<file path="config.mk">
export PLATFORM = ihp-sg13g2
export DESIGN_NAME = r2r_wave_player_flat
export DESIGN_NICKNAME = d
export VERILOG_FILES = /design/src/rtl/r2r_wave_player_if.sv /design/src/rtl/r2r_wave_player.sv /design/src/flat_wrapper.sv
export SDC_FILE = /design/constraint.sdc
export NUM_CORES = 1
export LEC_CHECK = 0
export CORE_UTILIZATION = 60
export DETAILED_ROUTE_END_ITERATION = 10
export DONT_BUFFER_PORTS = 1
export HOLD_SLACK_MARGIN = 0.1
export PLACE_DENSITY = 0.8
export SLEW_MARGIN = 20
export SYNTH_ARGS = -nofsm -noshare
export SYNTH_HDL_FRONTEND = slang
export SYNTH_SLANG_ARGS = --single-unit
</file>
<file path="constraint.sdc">
create_clock -name clk -period 1.5 [get_ports clk]
set_input_delay 0.15 -clock clk [delete_from_list [all_inputs] [get_ports clk]]
set_output_delay 0.15 -clock clk [all_outputs]
set_load 0.01 [all_outputs]
</file>
<file path="src/rtl/r2r_wave_player_if.sv">
// Write port for the wave player pattern memory: one 8-bit sample per accepted valid/ready beat.
interface r2r_wave_player_if;
    logic       wr_valid;
    logic [7:0] wr_data;
    logic       wr_ready;

    modport master (output wr_valid, output wr_data, input wr_ready);
    modport slave  (input wr_valid, input wr_data, output wr_ready);
endinterface

</file>
<file path="src/rtl/r2r_wave_player.sv">
// Replays a stored pattern of 8-bit codes into the R2R DAC at a programmable rate.
// Latency: first sample 1 cycle after start; writes backpressured while playing or full.
module r2r_wave_player #(
    parameter int         DEPTH     = 16,
    parameter int         AW        = 4,
    parameter int         DIV_W     = 8,
    parameter logic [7:0] IDLE_CODE = 8'h80
) (
    input  logic                 clk,
    input  logic                 rst_n,
    r2r_wave_player_if.slave     wr,
    input  logic                 clear,
    input  logic                 start,
    input  logic                 stop,
    input  logic                 loop_en,
    input  logic [DIV_W-1:0]     div,
    output logic [7:0]           dac_code,
    output logic                 sample_stb,
    output logic                 busy,
    output logic [AW:0]          len
);
    typedef enum logic {IDLE, PLAY} state_t;

    localparam logic [AW:0] DEPTH_L = (AW+1)'(DEPTH);

    state_t             state_q, state_d;
    logic [AW:0]        len_q, len_d;
    logic [AW-1:0]      rd_ptr_q, rd_ptr_d;
    logic [DIV_W-1:0]   cnt_q, cnt_d;
    logic [DIV_W-1:0]   div_q, div_d;
    logic [7:0]         dac_code_q, dac_code_d;
    logic               sample_stb_q, sample_stb_d;
    logic [7:0]         mem_q [DEPTH];

    logic wr_fire;
    logic mem_we;
    logic last_sample;

    assign wr.wr_ready = (state_q == IDLE) && (len_q < DEPTH_L);
    assign wr_fire     = wr.wr_valid && wr.wr_ready;
    assign mem_we      = rst_n && wr_fire && !clear;
    // rd_ptr points one past the sample on the DAC; len==DEPTH aliases to 0 in AW bits.
    assign last_sample = (rd_ptr_q == len_q[AW-1:0]);

    always_comb begin
        state_d      = state_q;
        len_d        = len_q;
        rd_ptr_d     = rd_ptr_q;
        cnt_d        = cnt_q;
        div_d        = div_q;
        dac_code_d   = dac_code_q;
        sample_stb_d = 1'b0;
        case (state_q)
            IDLE: begin
                if (clear) begin
                    len_d = '0;
                end else if (wr_fire) begin
                    len_d = len_q + (AW+1)'(1);
                end
                // A clear in the same cycle empties the pattern, so it also suppresses start.
                if (start && !stop && !clear && (len_q != '0)) begin
                    state_d      = PLAY;
                    div_d        = div;
                    rd_ptr_d     = AW'(1);
                    cnt_d        = '0;
                    dac_code_d   = mem_q[0];
                    sample_stb_d = 1'b1;
                end
            end
            PLAY: begin
                if (stop) begin
                    state_d    = IDLE;
                    cnt_d      = '0;
                    dac_code_d = IDLE_CODE;
                end else if (cnt_q == div_q) begin
                    cnt_d = '0;
                    if (!last_sample) begin
                        dac_code_d   = mem_q[rd_ptr_q];
                        rd_ptr_d     = rd_ptr_q + AW'(1);
                        sample_stb_d = 1'b1;
                    end else if (loop_en) begin
                        dac_code_d   = mem_q[0];
                        rd_ptr_d     = AW'(1);
                        sample_stb_d = 1'b1;
                    end else begin
                        state_d    = IDLE;
                        dac_code_d = IDLE_CODE;
                    end
                end else begin
                    cnt_d = cnt_q + DIV_W'(1);
                end
            end
            default: state_d = IDLE;
        endcase
    end

    always_ff @(posedge clk) begin
        if (!rst_n) begin
            state_q      <= IDLE;
            len_q        <= '0;
            rd_ptr_q     <= '0;
            cnt_q        <= '0;
            div_q        <= '0;
            dac_code_q   <= IDLE_CODE;
            sample_stb_q <= 1'b0;
        end else begin
            state_q      <= state_d;
            len_q        <= len_d;
            rd_ptr_q     <= rd_ptr_d;
            cnt_q        <= cnt_d;
            div_q        <= div_d;
            dac_code_q   <= dac_code_d;
            sample_stb_q <= sample_stb_d;
        end
    end

    always_ff @(posedge clk) begin
        if (mem_we) begin
            mem_q[len_q[AW-1:0]] <= wr.wr_data;
        end
    end

    assign dac_code   = dac_code_q;
    assign sample_stb = sample_stb_q;
    assign busy       = (state_q == PLAY);
    assign len        = len_q;
endmodule
</file>
<file path="src/flat_wrapper.sv">
// flat-port wrapper written by rule: the top's interface ports become plain ports
module r2r_wave_player_flat 
#(
    parameter int         DEPTH     = 16,
    parameter int         AW        = 4,
    parameter int         DIV_W     = 8,
    parameter logic [7:0] IDLE_CODE = 8'h80
)
  (clk, rst_n, clear, start, stop, loop_en, div, dac_code, sample_stb, busy, len, wr_wr_valid, wr_wr_data, wr_wr_ready);
  r2r_wave_player_if wr_i ();
  input  logic clk;
  input  logic rst_n;
  input  logic clear;
  input  logic start;
  input  logic stop;
  input  logic loop_en;
  input  logic [DIV_W-1:0] div;
  output logic [7:0] dac_code;
  output logic sample_stb;
  output logic busy;
  output logic [AW:0] len;
  input wire logic [$bits(wr_i.wr_valid)-1:0] wr_wr_valid;
  input wire logic [$bits(wr_i.wr_data)-1:0] wr_wr_data;
  output wire logic [$bits(wr_i.wr_ready)-1:0] wr_wr_ready;
  assign wr_i.wr_valid = wr_wr_valid;
  assign wr_i.wr_data = wr_wr_data;
  assign wr_wr_ready = wr_i.wr_ready;
  r2r_wave_player #(.DEPTH(DEPTH), .AW(AW), .DIV_W(DIV_W), .IDLE_CODE(IDLE_CODE)) u_core (.clk(clk), .rst_n(rst_n), .wr(wr_i), .clear(clear), .start(start), .stop(stop), .loop_en(loop_en), .div(div), .dac_code(dac_code), .sample_stb(sample_stb), .busy(busy), .len(len));
endmodule
</file>
[Yosys cells after proc, flatten, opt, wreduce, memory -nomap -nowiden]
Memories as Yosys holds them, arrays and structs flattened. A register that Yosys moved wholly into a read port is not among the register bits.
Cells that the tools add are included.
Storage, ports and cells
  flip-flop bits (word level): 35
  memory bits (writable): 128
  output and inout port bits: 16
  word-level logic and storage cells: 66
  memories: 1
Cells by class
  $add $sub $neg: 3
  order comparisons: 1
  eq/ne operators: 7
  mux-type cells: 31
  bitwise operators: 1
  reductions and logical operators: 15
Memories
  u_core.mem_q: words 16, bits a word 8, read ports 2, clocked after Yosys merged registers in 1, write ports 1, line r2r_wave_player.sv:33  | logic [7:0] mem_q [DEPTH];
Operator list (count)
  8-bit 2-to-1 mux: 8
  8-bit case mux with 2 select lines: 2
  4-bit 2-to-1 mux: 7
  5-bit 2-to-1 mux: 2
  1-bit 2-to-1 mux: 9
  8-bit by 1-bit adder with 8-bit output, second input constant: 1
  8-bit equality test: 1
  4-bit case mux with 2 select lines: 1
  1-bit logical AND: 7
  2-bit != test, second input constant: 3
  3-bit != test, second input constant: 2
  2-bit AND reduction: 3
  5-bit by 1-bit adder with 5-bit output, second input constant: 1
  5-bit < comparator, second input constant: 1
  5-bit nonzero test: 1
  4-bit by 1-bit adder with 4-bit output, second input constant: 1
  4-bit equality test: 1
  1-bit case mux with 2 select lines: 2
  4-bit AND reduction: 1
  1-bit zero test: 2
  2-bit nonzero test: 1
  1-bit inverter: 1

[Depth between registers and ports, before layout]
  depth after elaboration: 8
  gate-level depth with buffers: 9
  depth with buffers taken out: 6

[Worst setup path before layout]
OpenSTA, ideal clock, no wires.
  kind: flip-flop to flip-flop
  from: register u_core.len_q[2] (netlist: u_core.len[2])
  to: register u_core.cnt_q[6]
  setup time: 124 ps
  arrival time: 1111 ps
  data required time: 1376 ps
  slack: 265 ps
  cell stages (with the launch flop): 10
  path buffers: 3
  path through: dfrbpq_1 -> buf_8 -> nor4_1 -> a221oi_1 -> buf_2 -> and3_1 -> buf_2 -> nand4_1 -> xor2_1 -> nor2_1
Between the ends
  longest elaborated chain between the ends: 3
Ends and longest elaborated chain
  start: declaration: line r2r_wave_player.sv:27  | logic [AW:0] len_q, len_d;
  start signal: assignment: line r2r_wave_player.sv:108  | len_q <= len_d;
  5-bit nonzero test: line r2r_wave_player.sv:61  | if (start && !stop && !clear && (len_q != '0)) begin
  1-bit logical AND: line r2r_wave_player.sv:61
  2-bit != test (no line)
  end signal: assignment: line r2r_wave_player.sv:110  | cnt_q <= cnt_d;
  end: declaration: line r2r_wave_player.sv:29  | logic [DIV_W-1:0] cnt_q, cnt_d;
No other way between the ends.
A chain may end at the register's enable or synchronous reset.

[Worst setup path after layout]
  from: register u_core.len_q[2] (netlist: u_core.len[2])
  to: memory u_core.mem_q[15][6]
Between the ends
  longest elaborated chain between the ends: 7
Ends and longest elaborated chain
  5-bit < comparator: line r2r_wave_player.sv:39  | assign wr.wr_ready = (state_q == IDLE) && (len_q < DEPTH_L);
  1-bit logical AND: line r2r_wave_player.sv:39
  1-bit logical AND: line r2r_wave_player.sv:40  | assign wr_fire = wr.wr_valid && wr.wr_ready;
  1-bit logical AND (2 in series): line r2r_wave_player.sv:41  | assign mem_we = rst_n && wr_fire && !clear;
  1-bit 2-to-1 mux: line r2r_wave_player.sv:118  | if (mem_we) begin
  1-bit 2-to-1 mux (implied by the code): line r2r_wave_player.sv:119  | mem_q[len_q[AW-1:0]] <= wr.wr_data;
  end: declaration: line r2r_wave_player.sv:33
Several ways; a longest one is shown, not always the timed one.

==> flow_metrics.py <==
metrics = {
    "outcome": {
        "status": "complete, but fails checks",
        "failed_checks": "fanout limit",
    },
    "cells_and_area": {
        "syn_to_final_growth_pct": 21.4,
        "final_cell_mix": "tiehi, dfrbpq_1, mux2_1, buf_1, mux4_1",
        "drive_gt1_frac": 0.110,
        "layout_commonest_cell": "tiehi",
        "num_antenna_cells": 0,
        "fin_util": 0.754,
        "postLayoutCellArea_um2": 17800,
        "nets": 885,
    },
    "logic_synthesis": {
        "syn_area_um2": 14700,
        "avgSynthCellArea_um2": 24.5,
        "synth_comb_area_leader": "multiplexers",
        "synth_mux_area_frac": 0.268,
        "ys_warn_count": 1,
        "yosysTopAreaCellShare": 0.558,
        "synth_compound_area_frac": 0.0299,
        "synth.distinct_cells": 33,
        "yosysSeqAreaShare": 0.558,
        "synth_xor_area_frac": 0.0218,
        "yosys.area_share.simple": 0.0745,
        "syn_inst": 599,
        "synth_area_leaders": "dfrbpq_1, mux2_1, mux4_1, nor2_1, xnor2_1",
        "synth.largest_area_cell": "dfrbpq_1",
        "synth.ff_latch_count": 167,
    },
    "hold_path": {
        "hold_path.startpoint": "clear",
        "hold_class": "primary input to flip-flop",
        "holdPathStages": 4,
    },
    "sta": {
        "fin_setup_tns_ns": 0,
        "slew_viol_final": 0,
        "setup_violations": 0,
        "post-route-period-util": 0.977,
        "drv_fanout": 1,
        "worst_pin_slew_ns": 0.306,
        "worst_slack_ns": 0.0347,
        "finClkSkew_ns": 0.00669,
        "fmax_mhz": 682,
        "relSlewSlack": 0.878,
        "fin_crit_ns": 1.47,
        "hold_viol_final": 0,
        "rsz0062_at_grt": "yes",
    },
    "critical_path": {
        "r2r_setup_slack_ns": 0.03,
        "r2r_end": "u_core.mem_q[15][6]",
        "end_kind": "flip-flop",
        "arrival_ns": 1.72,
        "r2r.worst_path.cells": 5,
        "critPathKind": "flip-flop to flip-flop",
        "cp_data_required_time_ns": 1.75,
        "reg2reg_from": "u_core.len[2]",
        "critPathMaxFanout": 8,
        "cp-start-kind": "flip-flop",
    },
    "power_and_ir_drop": {
        "p_total_mw": 11.3,
        "peakVddDrop_v": 0.00666,
        "p_leak_nw": 504,
        "p_per_area_nw_per_um2": 637,
    },
    "detailed_routing": {
        "wl_um": 27100,
        "drt_iter0_markers": 214,
        "drt.antenna.violating_nets": 0,
        "wire_per_inst_um": 31.3,
        "dr.pass1.iters": 5,
        "vias": 5254,
        "viasPerCell": 6.06,
        "drcViolationCount": 0,
    },
    "floorplanning": {
        "core_area_um2": 23600,
        "die_width_um": 191,
        "rows": 40,
        "dieHeight_um": 191,
        "taps": 0,
        "start_util": 0.621,
        "pin_count": 39,
        "die_area_um2": 36600,
    },
    "global_routing": {
        "antenna_found_initial": 0,
        "grt_pass1_wl_um": 40800,
        "grt_max_degree": 17,
        "grt-ovfl-total": 0,
        "grt_use_total": 0.0998,
        "grt_pass1_vias": 5496,
    },
    "job": {
        "drv_cap": 0,
    },
    "clock_network": {
        "cts_tree": "done",
        "clk_latency_ns": 0.37,
        "cts_made_buffers": 49,
        "clock_sinks": 167,
        "root_buffer": "buf_8",
        "clk_pin_slew_ns": 0.03,
        "clk_path_buf_depth": 3,
        "cts_max_level": 5,
    },
    "placement": {
        "dp_slack_ns": 0.0196,
        "placed_area_um2": 15700,
        "post-dp-hpwl_um": 18700,
        "gp_congestion": 0.463,
        "io_buffers": 0,
    },
}
## layer usage
| layer | vias to the layer above | global-route usage | wire [um] |
|---|---|---|---|
| Metal3 | 135 | 0.155 | 11800 |
| Metal5 | - | 0 | 5 |
| Metal1 | 2665 | - | - |
| Metal4 | 2 | 0.00328 | 893 |
| Metal2 | 2452 | 0.251 | 14400 |
## Yosys cell counts
cell type / count
nand3_1: 6
buf_2: 15
nand2_2: 1
mux2_1: 132
nand2b_2: 1
inv_1: 9
nor4_1: 1
nand2_1: 25
nand2b_1: 11
nor2_1: 30
or4_1: 1
buf_8: 8
nor3_2: 3
mux2_2: 8
and4_1: 2
nor2b_1: 9
buf_4: 11
a22oi_1: 3
o21ai_1: 19
nand4_1: 7
nor3_1: 4
and2_1: 20
xnor2_1: 15
and3_1: 2
a21oi_1: 14
buf_1: 22
dfrbpq_1: 167
or2_1: 1
mux4_1: 36
a221oi_1: 3
xor2_1: 7
a21o_1: 5
tiehi: 1
## worst max path at each step
stage | start | end | slack (ns) | cells after the start
final | u_core.len[2] | u_core.mem_q[15][6] | 0.03 | 5
after global routing | u_core.len[2] | u_core.mem_q[15][3] | -0.01 | 5
after CTS | u_core.len[4] | u_core.mem_q[11][5] | 0.005 | 6
after detailed placement | u_core.len[1] | u_core.mem_q[13][3] | 0.02 | 6
after global placement | u_core.len[1] | u_core.mem_q[9][3] | 0.05 | 6
after floorplan | u_core.len[2] | u_core.cnt_q[6] | 0.27 | 9
## registers in the layout, summed over array words and instances (netlist names), named ones only
register	cells
u_core.busy	1
u_core.dac_code	8
u_core.len	5
u_core.rd_ptr_q	4
u_core.cnt_q	8
u_core.mem_q	128
u_core.div_q	8
u_core.sample_stb	1
## metrics by stage
step | std cells | hold slack [ns]
4_1_cts | 843 | 0.101
3_3_place_gp | 765 | 0.246
2_1_floorplan | 765 | 0.287
6_report | 867 | 0.133
5_1_grt | 867 | 0.152
3_5_place_dp | 765 | 0.245
## area by class of cell
type	count	area, um2
inverter	9	49.0
multi-input combinational	366	5790
sequential	167	8180
timing repair buffer	102	1020
clock inverter	7	38.1
fill	871	5790
tie	167	1210
clock buffer	49	1500
## critical path: stages, from the launching register on
cell and delay (ns):
dfrbpq_1 0.26, buf_1 0.22, nand2_1 0.22, nor2_1 0.24
buf_2 0.22, mux2_1 0.19
## repair_timing
item | 4_1_cts | 5_1_grt
setup buffers | 0 | 5
pin swaps | 0 | 4
endpoints found under the hold margin | 157 | 0
hold buffers | 22 | 0
endpoints found under the setup margin | 13 | 37
gates resized for setup | 2 | 7
## power breakdown
group / internal, mW / switching, mW / total, mW
clock: 3.18 / 1.48 / 4.66
sequential: 6.18 / 0.0572 / 6.24
combinational: 0.234 / 0.202 / 0.435
## cell families (layout without fill, tap and decap cells)
| logic type | count (synthesis) | after routing |
|---|---|---|
| muxes | 176 | 176 |
| DFF | 167 | 167 |
| other | 1 | 167 |
| and+or+nand+nor | 124 | 124 |
| xor gates and xnor gates | 22 | 22 |
| buffers and inverters | 65 | 167 |
| AOI/OAI and AO/OA | 44 | 44 |
Power figures use the tool's default switching activity.
